### config.mk
export PLATFORM = asap7
export DESIGN_NAME = uart_rx
export DESIGN_NICKNAME = d
export VERILOG_FILES = /design/src/rtl/uart_rx_pkg.sv /design/src/rtl/baud_rate_gen.sv /design/src/rtl/uart_rx.sv
export SDC_FILE = /design/constraint.sdc
export NUM_CORES = 1
export LEC_CHECK = 0
export BUFFER_PORTS_ARGS = -buffer_cell BUFx4_ASAP7_75t_R
export CAP_MARGIN = 15
export CORE_MARGIN = 1.5
export CORE_UTILIZATION = 58
export CORNER = WC
export DETAILED_ROUTE_END_ITERATION = 10
export HOLD_SLACK_MARGIN = 5.0
export PLACE_DENSITY = 0.78
export SLEW_MARGIN = 20
export SYNTH_ARGS = -nofsm -noshare
export SYNTH_HDL_FRONTEND = slang
export SYNTH_SLANG_ARGS = --single-unit
### constraint.sdc
# times in ps, capacitances in fF
create_clock -name i_clk -period 1180 [get_ports i_clk]
set_clock_uncertainty 10 [all_clocks]
set_input_delay 118 -clock i_clk [delete_from_list [all_inputs] [get_ports i_clk]]
set_output_delay 118 -clock i_clk [all_outputs]
set_load 1 [all_outputs]
### src/rtl/uart_rx_pkg.sv
// Shared definitions for the UART receive path: FSM encodings, default frame
// geometry and the baud divider calculation reused by the future transmitter.
package uart_rx_pkg;

    localparam int NB_DATA_DEF = 8;
    localparam int N_TICKS_DEF = 16;

    typedef enum logic [2:0] {
        ST_IDLE  = 3'd0,
        ST_START = 3'd1,
        ST_DATA  = 3'd2,
        ST_STOP  = 3'd3,
        ST_BREAK = 3'd4
    } rx_state_e;

    // Rounded clock divider so the oversampling tick lands closest to the target rate.
    function automatic int baud_div(input int clk_freq, input int baud, input int n_ticks);
        int den;
        den = baud * n_ticks;
        return (clk_freq + den / 2) / den;
    endfunction

endpackage

### src/rtl/baud_rate_gen.sv
// Free-running oversampling tick generator: one-cycle pulse every DIV clocks.
// Never resynchronised to line activity; shared by receiver and transmitter.
module baud_rate_gen
    import uart_rx_pkg::*;
#(
    parameter int CLK_FREQ = 50_000_000,
    parameter int BAUD     = 19200,
    parameter int N_TICKS  = N_TICKS_DEF
) (
    input  logic i_clk,
    input  logic i_rst,
    output logic o_tick
);

    localparam int DIV = baud_div(CLK_FREQ, BAUD, N_TICKS);
    localparam int CW  = (DIV > 1) ? $clog2(DIV) : 1;
    localparam logic [CW-1:0] CNT_LAST = CW'(DIV - 1);

    logic [CW-1:0] cnt_q;

    always_ff @(posedge i_clk or posedge i_rst) begin
        if (i_rst) begin
            cnt_q <= '0;
        end else if (cnt_q == CNT_LAST) begin
            cnt_q <= '0;
        end else begin
            cnt_q <= cnt_q + 1'b1;
        end
    end

    assign o_tick = (cnt_q == CNT_LAST);

endmodule

### src/rtl/uart_rx.sv
// 8N1-style serial receiver: synchronises the RX pin, samples each bit mid-period
// from the oversampling tick, and hands on only correctly framed bytes.
module uart_rx
    import uart_rx_pkg::*;
#(
    parameter int NB_DATA  = NB_DATA_DEF,
    parameter int N_TICKS  = N_TICKS_DEF,
    parameter int CLK_FREQ = 50_000_000,
    parameter int BAUD     = 19200
) (
    input  logic               i_clk,
    input  logic               i_rst,
    input  logic               i_rx,
    output logic [NB_DATA-1:0] o_data,
    output logic               o_rx_done,
    output logic               o_frame_err
);

    localparam int SW = $clog2(N_TICKS);
    localparam int NW = (NB_DATA > 1) ? $clog2(NB_DATA) : 1;
    localparam logic [SW-1:0] S_MID  = SW'(N_TICKS / 2 - 1);
    localparam logic [SW-1:0] S_LAST = SW'(N_TICKS - 1);
    localparam logic [NW-1:0] N_LAST = NW'(NB_DATA - 1);

    logic               tick;
    logic [1:0]         sync_q;
    logic               rx_s;
    rx_state_e          state_q;
    logic [SW-1:0]      s_q;
    logic [NW-1:0]      n_q;
    logic [NB_DATA-1:0] b_q;
    logic [NB_DATA-1:0] data_q;
    logic               done_q;
    logic               ferr_q;

    baud_rate_gen #(
        .CLK_FREQ (CLK_FREQ),
        .BAUD     (BAUD),
        .N_TICKS  (N_TICKS)
    ) u_baud (
        .i_clk  (i_clk),
        .i_rst  (i_rst),
        .o_tick (tick)
    );

    // NOTE: the synchroniser resets to the idle (high) level; resetting it to 0
    // would present a false start edge to the FSM right after reset release.
    always_ff @(posedge i_clk or posedge i_rst) begin
        if (i_rst) begin
            sync_q <= 2'b11;
        end else begin
            sync_q <= {sync_q[0], i_rx};
        end
    end

    assign rx_s = sync_q[1];

    always_ff @(posedge i_clk or posedge i_rst) begin
        if (i_rst) begin
            state_q <= ST_IDLE;
            s_q     <= '0;
            n_q     <= '0;
            b_q     <= '0;
            data_q  <= '0;
            done_q  <= 1'b0;
            ferr_q  <= 1'b0;
        end else begin
            // Pulses default low every cycle so each fires for exactly one clock.
            done_q <= 1'b0;
            ferr_q <= 1'b0;
            case (state_q)
                ST_IDLE: begin
                    if (!rx_s) begin
                        state_q <= ST_START;
                        s_q     <= '0;
                    end
                end
                ST_START: begin
                    if (tick) begin
                        if (s_q == S_MID) begin
                            if (!rx_s) begin
                                state_q <= ST_DATA;
                                s_q     <= '0;
                                n_q     <= '0;
                            end else begin
                                state_q <= ST_IDLE;
                            end
                        end else begin
                            s_q <= s_q + 1'b1;
                        end
                    end
                end
                ST_DATA: begin
                    if (tick) begin
                        if (s_q == S_LAST) begin
                            s_q <= '0;
                            b_q <= {rx_s, b_q[NB_DATA-1:1]};
                            if (n_q == N_LAST) begin
                                state_q <= ST_STOP;
                            end else begin
                                n_q <= n_q + 1'b1;
                            end
                        end else begin
                            s_q <= s_q + 1'b1;
                        end
                    end
                end
                ST_STOP: begin
                    if (tick) begin
                        if (s_q == S_LAST) begin
                            s_q <= '0;
                            if (rx_s) begin
                                data_q  <= b_q;
                                done_q  <= 1'b1;
                                state_q <= ST_IDLE;
                            end else begin
                                ferr_q  <= 1'b1;
                                state_q <= ST_BREAK;
                            end
                        end else begin
                            s_q <= s_q + 1'b1;
                        end
                    end
                end
                ST_BREAK: begin
                    // A held-low line must return high before a new start is accepted.
                    if (rx_s) begin
                        state_q <= ST_IDLE;
                    end
                end
                default: begin
                    state_q <= ST_IDLE;
                end
            endcase
        end
    end

    assign o_data      = data_q;
    assign o_rx_done   = done_q;
    assign o_frame_err = ferr_q;

endmodule

### asap7_excerpts/config.mk
# Some lines of asap7/config.mk
# The design's config.mk overrides what is set with ?=.
export DONT_USE_CELLS          = *x1p*_ASAP7* *xp*_ASAP7*
export DONT_USE_CELLS          += SDF* ICG*
export PLACE_DENSITY ?= 0.60
export MIN_ROUTING_LAYER       ?= M2
export MIN_CLK_ROUTING_LAYER   ?= M4
export MAX_ROUTING_LAYER       ?= M7
### asap7_excerpts/tech.lef
# Some lines of asap7/lef/asap7_tech_1x_201209.lef
LAYER M2
  TYPE ROUTING ;
  DIRECTION HORIZONTAL ;
  WIDTH 0.018 ;
  PITCH 0.045 0.036 ;
END M2
LAYER M3
  TYPE ROUTING ;
  DIRECTION VERTICAL ;
  PITCH 0.036 ;
  WIDTH 0.018 ;
END M3
LAYER M4
  TYPE ROUTING ;
  DIRECTION HORIZONTAL ;
  PITCH 0.048 ;
  WIDTH 0.024 ;
END M4
LAYER M5
  TYPE ROUTING ;
  DIRECTION VERTICAL ;
  PITCH 0.048 ;
  WIDTH 0.024 ;
END M5
LAYER M6
  TYPE ROUTING ;
  DIRECTION HORIZONTAL ;
  PITCH 0.064 ;
  WIDTH 0.032 ;
END M6
LAYER M7
  TYPE ROUTING ;
  DIRECTION VERTICAL ;
  PITCH 0.064 ;
  WIDTH 0.032 ;
  TYPE ROUTING ;
  DIRECTION VERTICAL ;
END M7
# Some lines of asap7/lef/asap7sc7p5t_28_R_1x_220121a.lef
SITE asap7sc7p5t
  CLASS CORE ;
  SIZE 0.054 BY 0.270 ;
END asap7sc7p5t
### asap7_excerpts/setRC.tcl
# Some lines of asap7/setRC.tcl
# kohm/um and fF/um, for estimates until the routed wires are extracted.
set_layer_rc -layer M2 -resistance 4.62311E-02 -capacitance 1.84542E-01
set_layer_rc -layer M3 -resistance 3.63251E-02 -capacitance 1.53955E-01
set_layer_rc -layer M4 -resistance 2.03083E-02 -capacitance 1.89434E-01
set_layer_rc -layer M5 -resistance 1.93005E-02 -capacitance 1.71593E-01
set_layer_rc -layer M6 -resistance 1.18619E-02 -capacitance 1.76146E-01
set_layer_rc -layer M7 -resistance 1.25311E-02 -capacitance 1.47030E-01
set_wire_rc -signal -resistance 3.23151E-02 -capacitance 1.73323E-01
set_wire_rc -clock -resistance 5.13971E-02 -capacitance 1.44549E-01
### asap7_excerpts/cells.lib
/* Excerpt of the cell library that the flow read, with its values unchanged. Cells: for some kinds
   of gate, the type with the most instances after synthesis of the first run. Some cells of the
   worst setup path after synthesis of the first run are included. Some of that path's arcs have
   their delay table, in full. Units and nominal conditions, the same in each file, are given once.
   Other cells, attributes and tables are omitted. */
/* asap7/lib/NLDM/asap7sc7p5t_INVBUF_RVT_SS_nldm_220122.lib.gz */
library (asap7sc7p5t_INVBUF_RVT_SS_nldm_211120) {
  delay_model : table_lookup;
  capacitive_load_unit (1,ff);
  leakage_power_unit : "1pW";
  time_unit : "1ps";
  voltage_unit : "1V";
  nom_temperature : 100;
  nom_voltage : 0.63;
  operating_conditions (PVT_0P63V_100C) {
    process : 1;
    temperature : 100;
    voltage : 0.63;
  }
  lu_table_template (delay_template_7x7_x1) {
    variable_1 : input_net_transition;
    variable_2 : total_output_net_capacitance;
  }
  cell (INVx1_ASAP7_75t_R) {
    area : 0.04374;
    leakage_power () {
      value : 707.158;
    }
    pin (Y) {
      direction : output;
      function : "!A";
      max_capacitance : 46.08;
      timing () {
        related_pin : "A";
        timing_sense : negative_unate;
        timing_type : combinational;
        cell_rise (delay_template_7x7_x1) {
          index_1 ("5, 10, 20, 40, 80, 160, 320");
          index_2 ("0.72, 1.44, 2.88, 5.76, 11.52, 23.04, 46.08");
          values ( \
            "9.93603, 14.6233, 23.8787, 42.3144, 79.1168, 152.711, 299.817", \
            "11.7055, 16.4251, 25.6911, 44.1006, 80.8881, 154.471, 301.598", \
            "15.21, 20.0288, 29.3156, 47.7034, 84.4857, 158.116, 305.027", \
            "20.1677, 26.8262, 36.9058, 55.3468, 92.0173, 165.379, 312.396", \
            "26.7299, 36.0015, 49.924, 70.5385, 107.323, 180.453, 327.172", \
            "35.0102, 47.861, 67.3146, 96.2208, 137.845, 211.234, 357.597", \
            "45.5214, 63.2034, 89.6068, 130.32, 188.379, 272.288, 419.513" \
          );
        }
      }
    }
    pin (A) {
      direction : input;
      capacitance : 0.578766;
    }
  }
}
/* asap7/lib/NLDM/asap7sc7p5t_OA_RVT_SS_nldm_211120.lib.gz */
library (asap7sc7p5t_OA_RVT_SS_nldm_211120) {
  cell (OA21x2_ASAP7_75t_R) {
    area : 0.10206;
    leakage_power () {
      value : 2495.68;
    }
    pin (Y) {
      direction : output;
      function : "(A1 * B) + (A2 * B)";
      max_capacitance : 92.16;
    }
    pin (A1) {
      direction : input;
      capacitance : 0.513005;
    }
    pin (A2) {
      direction : input;
      capacitance : 0.542924;
    }
    pin (B) {
      direction : input;
      capacitance : 0.531608;
    }
  }
}
/* asap7/lib/NLDM/asap7sc7p5t_SEQ_RVT_SS_nldm_220123.lib */
library (asap7sc7p5t_SEQ_RVT_SS_nldm_220123) {
  lu_table_template (delay_template_7x7) {
    variable_1 : input_net_transition;
    variable_2 : total_output_net_capacitance;
  }
  cell (DFFASRHQNx1_ASAP7_75t_R) {
    area : 0.37908;
    leakage_power () {
      value : 4004.39;
    }
    pin (QN) {
      direction : output;
      function : "IQN";
      max_capacitance : 46.08;
      timing () {
        related_pin : "CLK";
        timing_sense : non_unate;
        timing_type : rising_edge;
        cell_fall (delay_template_7x7) {
          index_1 ("5, 10, 20, 40, 80, 160, 320");
          index_2 ("0.72, 1.44, 2.88, 5.76, 11.52, 23.04, 46.08");
          values ( \
            "80.3453, 89.6984, 103.894, 124.444, 157.11, 215.258, 327.35", \
            "82.1774, 91.5516, 105.75, 126.286, 158.988, 217.08, 329.112", \
            "85.879, 95.2297, 109.433, 129.978, 162.66, 220.817, 332.963", \
            "92.7843, 102.134, 116.347, 136.878, 169.595, 227.733, 339.94", \
            "103.8, 113.186, 127.4, 147.952, 180.674, 238.76, 350.848", \
            "119.48, 128.851, 143.06, 163.615, 196.357, 254.443, 366.515", \
            "141.763, 151.05, 165.217, 185.76, 218.484, 276.574, 388.898" \
          );
        }
      }
    }
    pin (CLK) {
      direction : input;
      capacitance : 0.433982;
    }
    pin (D) {
      direction : input;
      capacitance : 0.527811;
    }
    pin (RESETN) {
      direction : input;
      capacitance : 0.704025;
    }
    pin (SETN) {
      direction : input;
      capacitance : 1.02641;
    }
    ff (IQN,IQNN) {
      clear : "!SETN";
      clocked_on : "CLK";
      next_state : "!D";
      preset : "!RESETN";
    }
  }
}
/* asap7/lib/NLDM/asap7sc7p5t_SIMPLE_RVT_SS_nldm_211120.lib.gz */
library (asap7sc7p5t_SIMPLE_RVT_SS_nldm_211120) {
  cell (AND3x1_ASAP7_75t_R) {
    area : 0.08748;
    leakage_power () {
      value : 1507.8;
    }
    pin (Y) {
      direction : output;
      function : "(A * B * C)";
      max_capacitance : 46.08;
    }
    pin (A) {
      direction : input;
      capacitance : 0.548668;
    }
    pin (B) {
      direction : input;
      capacitance : 0.511133;
    }
    pin (C) {
      direction : input;
      capacitance : 0.510343;
    }
  }
  cell (NAND2x1_ASAP7_75t_R) {
    area : 0.08748;
    leakage_power () {
      value : 1019.9;
    }
    pin (Y) {
      direction : output;
      function : "(!A) + (!B)";
      max_capacitance : 46.08;
    }
    pin (A) {
      direction : input;
      capacitance : 0.924899;
    }
    pin (B) {
      direction : input;
      capacitance : 0.924444;
    }
  }
}
; The excerpt's cells in the synthesized netlist of the first run
[synth_cells_by_type]
columns = cell, n, total_area_um2
row1 = DFFASRHQNx1, 38, 14.405
row2 = INVx1, 21, 0.919
row3 = AND3x1, 18, 1.575
row4 = NAND2x1, 17, 1.487
row5 = OA21x2, 16, 1.633
row6 = other types (28), 77, 8.646
row7 = all cells, 187, 28.664

; Worst setup path after synthesis of the first run, arc by arc
; OpenSTA, ideal clock, no wires.
[synth_launch]
kind = register to register
launch_clk_at_ps = 0.0
[synth_arcs]
columns = cell, arc, edges, input_transition_ps, fanout, output_load_fF, arc_delay_ps
row1 = DFFASRHQNx1, CLK -> QN, rise -> fall, 0.0, 4, 2.86, 101.8
row2 = INVx1, A -> Y, fall -> rise, 59.9, 1, 0.53, 21.3
row3 = AND4x1, D -> Y, rise -> rise, 25.4, 5, 3.08, 66.2
row4 = NAND2x1, A -> Y, rise -> fall, 55.8, 8, 3.72, 36.9
row5 = OR4x2, C -> Y, fall -> fall, 47.0, 2, 1.11, 75.4
row6 = BUFx3, A -> Y, fall -> fall, 26.2, 10, 8.52, 46.1
row7 = OAI21x1, A2 -> Y, fall -> rise, 35.3, 1, 0.53, 20.7
row8 = OA21x2, B -> Y, rise -> rise, 26.9, 1, 0.53, 33.3
[synth_path_end]
arrival_ps = 401.6
t_required_ps = 1135.5
setup_slack_ps = 733.9

==> impl_metrics.csv, run 1 <==
group,metric,value,unit
finish,nets,239,
clocking,cts.clk_slew.worst_paths,55,ps
drt,viasPerCell,6.258,
clocking,cts_setup_buffers,0,
finish,multiInputGateArea,11.74,um^2
drt,final_antenna_net_count,0,
drt,wl_m2,164,um
clocking,insertion_delay,79,ps
drt,drt_first_pass_iters,4,
global_route,track_usage,5.704,%
worst_setup_path,cp_max_fo,17,
place,io_buffers,12,
worst_setup_path,path_common_cell,"AND3x1",
die,die_h,10.03,um
drt,drc,0,
worst_setup_path,worstReg2RegEnd,"o_data[7]",
global_route,grt_overflow_total,0,
synthesis,yosys_warnings,1,
die,die_w,10.03,um
place,gp_congestion,0.5149,
finish,drive_gt1_share,27.00,%
timing,setup_violations,0,
clocking,cts_buffers,5,
worst_setup_path,crit_chain,"INVx1 > AND4x1 > AND3x1 > AND3x1 > OA21x2",
drt,wl_m3,233,um
worst_setup_path,endpoint,"o_data[7]",
finish,area_growth,14.85,%
power,peakVddDrop,483.6,uV
timing,rsz0062_at_grt,"no",
worst_setup_path,critPathArrivalTime,602,ps
global_route,grt_pass1_wl,742,um
synthesis,yosys.area.top_type,"DFFASRHQNx1",
drt,wire_per_inst,1.540,um
drt,initialDrtViolationCount,36,
synthesis,syn_area,28.66,um^2
finish,seq_area,14.41,um^2
place,dp_hpwl,325.6,um
timing,hold_viol,0,
synthesis,synth-seq-cells,38,
synthesis,ys_types,33,
power,leakage,384.1,nW
synthesis,synthTopCellsByArea,"DFFASRHQNx1 (50%), OA21x2 (5.7%), AND3x1 (5.5%), NAND2x1 (5.2%), AOI21x1 (3.7%)",
worst_setup_path,rrSetupSlack,621,ps
die,dieArea,100.6,um^2
clocking,clk_path_buf_depth,2,
finish,fillerInstances,239,
clocking,cts_tree,"built",
finish,n_antenna_cell,0,
status,outcome,"finished, final reports clean",
place,dp.cells,277,
clocking,ctsHoldBuffers,0,
worst_setup_path,r2r_start,"u_baud.cnt_q[1]",
die,ioPinCount,13,
timing,max_slew.worst_pin.slew,213.1,ps
drt,wl,442,um
clocking,clock-sinks,38,
hold_path,hp-class,"primary input to register",
flow_run,max-cap-violations,0,
worst_setup_path,crit_path_end_kind,"register",
timing,fin_crit_sh,47.36,%
timing,slew_headroom,33.40,%
timing,fin_setup_tns,0,ps
die,rows,25,
worst_setup_path,slowest_stage,"AND3x1",
worst_setup_path,cp-startpoint,"u_baud.cnt_q[1]",
drt,m4_length,35,um
worst_setup_path,path_class,"register to register",
synthesis,yosysSeqAreaShare,50.25,%
synthesis,avgSynthCellArea,0.1533,um^2
drt,num_vias,1796,
timing,max_freq,1790,MHz
timing,post-route-min-period,558.8,ps
finish,final_cells,287,
global_route,grt_max_degree,39,
worst_setup_path,cp-start-kind,"register",
synthesis,synthCells,187,
worst_setup_path,crit_required,1223,ps
die,coreArea,47.02,um^2
worst_setup_path,r2r.worst_path.cells,5,
timing,slew_viol_final,0,
global_route,grt_pass1_vias,1652,
clocking,cts-root-buf,"BUFx2",
clocking,htree_levels,2,
die,start_util,60.96,%
worst_setup_path,cpPeakStageDelay,143,ps
synthesis,synth_top_area_share,50.25,%
clocking,cts_resized,0,
power,powerDensity,1164,nW/um^2
-- cell type report --
class	count	share of cell area [%]
flip-flops and latches	38	43.76
multi-input cells	115	35.65
tie cells	38	5.049
repair buffers	14	4.960
well taps	50	4.429
inverters	24	3.632
clock buffers	7	2.259
clock inverters	1	0.2657
-- per-layer routing --
layer  part of all wire [%]  GRT usage, %
M7                        0             0
M6                        0             0
M5                      2.0         1.595
M4                      7.9         1.906
M3                       53         11.82
M2                       37         12.34
-- where the power goes --
| group | total (W) | leakage [nW] | internal [W] | switching [W] |
|---|---|---|---|---|
| registers | 0.0000176 | 74.8 | 0.0000174 | 0.0000000998 |
| clock network | 0.0000184 | 13.7 | 0.00000874 | 0.00000963 |
| logic | 0.00000232 | 296 | 0.000000571 | 0.00000146 |
-- cell families (layout without fill, tap and decap cells) --
kind of cell / Yosys count / after routing / share of synthesized area [%]
flip-flops: 38 / 38 / 50.25
other: 1 / 38 / 0.1526
AO/OA/AOI/OAI: 45 / 45 / 17.14
XOR/XNOR: 5 / 5 / 2.798
AND/OR/NAND/NOR: 65 / 65 / 21.01
buffers and inverters: 33 / 46 / 8.647
-- sequential cells by signal, indices dropped and copies added (netlist names) --
signal and cells:
s_q 4, state_q 3, sync_q 2, b_q 8, n_q 3, o_rx_done 1, o_frame_err 1, u_baud.cnt_q 8
o_data 8
-- synth_stat cells --
cell type	number
DFFASRHQNx1	38
INVx1	21
AND3x1	18
NAND2x1	17
OA21x2	16
AOI21x1	9
AND2x2	8
OAI21x1	7
AO21x1	6
OR3x1	6
OA211x2	4
AND4x1	3
BUFx3	3
BUFx6f	3
NOR2x1	3
XOR2x2	3
BUFx12f	2
INVx5	2
OR3x2	2
OR4x1	2
XNOR2x2	2
AND4x2	1
AO221x1	1
AO22x1	1
BUFx2	1
INVx2	1
NAND3x1	1
NOR3x1	1
OAI22x1	1
OR2x2	1
OR4x2	1
OR5x1	1
TIEHIx1	1
-- cells in the final DEF (no fill, tap or decap) --
master       count
OAI21x1          7
INVx2            2
OR3x2            2
BUFx2            5
NOR2x1           3
AND4x1           3
OA211x2          4
TIEHIx1         38
OR2x2            1
OAI22x1          1
AO221x1          1
AO21x1           6
BUFx4           12
AOI21x1          9
INVx5            2
DFFASRHQNx1     38
XNOR2x2          2
NAND3x1          1
OR4x1            2
INVx1           20
AND3x1          18
INVx4            1
OR5x1            1
BUFx10           3
BUFx8            1
OR3x1            6
AND2x2           8
AND4x2           1
AO22x1           1
NOR3x1           1
XOR2x2           3
NAND2x1         17
OA21x2          16
OR4x2            1
-- how the worst min path moves through the flow --
stage | from | endpoint | slack (ps) | depth (start not counted)
6_report | i_rx | sync_q[0] | 34 | 1
5_1_grt | i_rx | sync_q[0] | 23 | 1
4_1_cts | i_rx | sync_q[0] | 31 | 1
3_5_place_dp | sync_q[0] | sync_q[1] | 58 | 1
3_3_place_gp | sync_q[0] | sync_q[1] | 58 | 1
2_1_floorplan | sync_q[0] | sync_q[1] | 57 | 1
-- critical path: cells and delay by family (launching register included) --
family,cells,cell delay [ps]
AOI/OAI and AO/OA,1,67
buffers and inverters,1,23
DFF,1,123
and+or+nand+nor,3,307
-- stage by stage --
stage / area [um^2] / power [W] / hold slack (ps) / worst slack [ps] / util (%)
after floorplan: 30.28 / 0.00001991 / 57.23 / 733.9 / -
after global placement: 31.68 / 0.00002018 / 57.82 / 638.7 / 67.38
after detailed placement: 31.68 / 0.00002019 / 58.27 / 630.6 / 67.38
final: 32.92 / 0.00003833 / 34.27 / 621.2 / 70.02
after global routing: 32.92 / 0.00003985 / 23.23 / 597.3 / 70.02
after CTS: 32.51 / 0.00003837 / 30.70 / 621.3 / 69.15
Note: power is estimated with default switching activity, not from simulation.
==> run 2: changes to the inputs <==
CORE_UTILIZATION = 54   (was 58)
PLACE_DENSITY = 0.77   (was 0.78)
clock period = 450 ps   (was 1180 ps; I/O delays follow)
==> run 2 against run 1 <==
Against the previous run: combinational power increased by 130%; clock-buffer cell count stayed put; largest cell class unchanged; register-to-register slack got worse by 610 ps; worst hold slack worse by 21 ps; sequential cell count unchanged; sequential share of layout area fell by 1.7 points.
==> impl_metrics.csv, run 2 (synthesis results as in run 1) <==
group,metric,value,unit
worst_setup_path,cp_max_fo,10,
worst_setup_path,rrSetupSlack,10,ps
hold_path,worstHoldPathCells,3,
power,finalPower,0.00009916,W
drt,wl,432,um
die,rows,26,
timing,hold_viol,0,
worst_setup_path,crit_path_end_kind,"register",
finish,area_growth,19.43,%
clocking,cts_buffers,5,
power,p_sw_share,28.57,%
drt,final_antenna_net_count,0,
flow_run,max-cap-violations,0,
hold_path,hp-class,"primary input to register",
timing,post-route-min-period,439.9,ps
finish,nets,259,
finish,final_cell_mix,"DFFASRHQNx1 (38), TIEHIx1 (38), BUFx2 (24)",
hold_path,hp-start,"i_rx",
global_route,grt_overflow_total,0,
power,seqPwrFrac,46.5,%
power,peakVddDrop,915.0,uV
timing,max_slew.worst_pin.slew,155.0,ps
timing,slew_headroom,51.57,%
clocking,clk_path_buf_depth,2,
timing,max_freq,2273,MHz
worst_setup_path,cp-start-kind,"register",
finish,drive_gt1_share,32.81,%
timing,worst_slack,10.08,ps
timing,fin_setup_tns,0,ps
timing,rsz0062_at_grt,"no",
global_route,grt_max_degree,25,
power,comb_power_share,5.4,%
worst_setup_path,r2r_start,"u_baud.cnt_q[7]",
drt,wire_per_inst,1.403,um
global_route,grt_pass1_vias,1572,
die,die_h,10.29,um
worst_setup_path,r2r.worst_path.cells,7,
place,dp_hpwl,328.4,um
power,internal_power,0.00007041,W
die,coreArea,50.80,um^2
worst_setup_path,path_class,"register to register",
die,start_util,56.43,%
finish,fillerInstances,286,
die,ioPinCount,13,
place,dp.cells,295,
drt,num_vias,1850,
power,leakage,416.5,nW
hold_path,worstHoldEndpoint,"sync_q[0]",
worst_setup_path,crit_required,491,ps
clocking,clock-sinks,38,
finish,n_antenna_cell,0,
place,gp_congestion,0.4940,
place,pre_cts_ws,23.31,ps
clocking,cts.clk_slew.worst_paths,50,ps
clocking,htree_levels,2,
clocking,insertion_delay,78,ps
clocking,cts-root-buf,"BUFx2",
clocking,cts_tree,"built",
timing,slew_viol_final,0,
global_route,track_usage,5.166,%
drt,initialDrtViolationCount,30,
die,dieArea,105.8,um^2
timing,fin_crit_sh,97.76,%
worst_setup_path,critPathArrivalTime,481,ps
worst_setup_path,worstReg2RegEnd,"b_q[7]",
die,die_w,10.29,um
place,io_buffers,12,
power,powerDensity,2896,nW/um^2
drt,viasPerCell,6.006,
timing,setup_violations,0,
power,switching_power,0.00002832,W
global_route,grt_pass1_wl,729,um
finish,final_cells,308,
drt,drt_first_pass_iters,2,
status,outcome,"finished, final reports clean",
drt,drc,0,
power,pwr-share-clk,48.1,%
-- run 2: cell types whose count changed in the layout (fill, tap and decap cells not counted), sizes merged --
cell / delta
BUF: +20
INV: -1
-- run 2: timing repair --
action                                 in CTS  in global routing
setup endpoints to repair                   0                  2
endpoints found under the hold margin      15                  4
hold buffers                                3                  1
setup buffers                               0                  2
resized for setup                           0                  1
-- run 2: worst max-delay path by stage --
stage	start	end	slack, ps	depth (start not counted)
floorplan	u_baud.cnt_q[1]	n_q[0]	4	7
global placement	u_baud.cnt_q[7]	n_q[0]	32	7
detailed placement	u_baud.cnt_q[5]	b_q[7]	23	7
CTS	u_baud.cnt_q[1]	b_q[7]	14	7
global route	u_baud.cnt_q[7]	b_q[7]	3	7
finish	u_baud.cnt_q[7]	b_q[7]	10	7
-- run 2: power by group through the flow --
stage | Combinational [W] | Clock, W | Sequential [W]
after floorplan | 0.00000394 | 0 | 0.0000477
after global placement | 0.00000480 | 0 | 0.0000477
after detailed placement | 0.00000482 | 0 | 0.0000477
after CTS | 0.00000516 | 0.0000477 | 0.0000461
after global routing | 0.00000580 | 0.0000504 | 0.0000461
final | 0.00000537 | 0.0000477 | 0.0000461
-- run 2: final cells by class --
class	count	area (um^2)	share of cell area, %
tap	52	1.516	4.429
sequential	38	14.41	42.08
inverter	24	1.196	3.492
multi-input combinational	115	11.75	34.33
clock buffer	7	0.7727	2.257
tie	38	1.662	4.855
timing repair buffer	34	2.931	8.560
-- run 2: critical path: stages (launching register included) --
cell and delay (ps):
DFFASRHQNx1 101, INVx1 25, AND4x1 66, NAND2x1 37
OR4x2 79, BUFx6f 39, NAND2x1 19, OA21x2 35
-- run 2: metal layers --
layer	vias up	wire length (um)	global-route usage, %
M4	11	30	1.860
M6	0	0	0
M1	723	-	-
M3	87	215	9.654
M7	-	0	0
M5	0	10	1.462
M2	1029	176	12.27
-- run 2: stage by stage --
step	hold WS, ps	utilization (%)	instance area [um^2]
floorplan	16.14	-	30.28
global placement	53.57	64.98	33.01
detailed placement	53.83	64.98	33.01
CTS	6.441	66.93	34.00
global route	9.027	67.39	34.23
finish	13.77	67.39	34.23
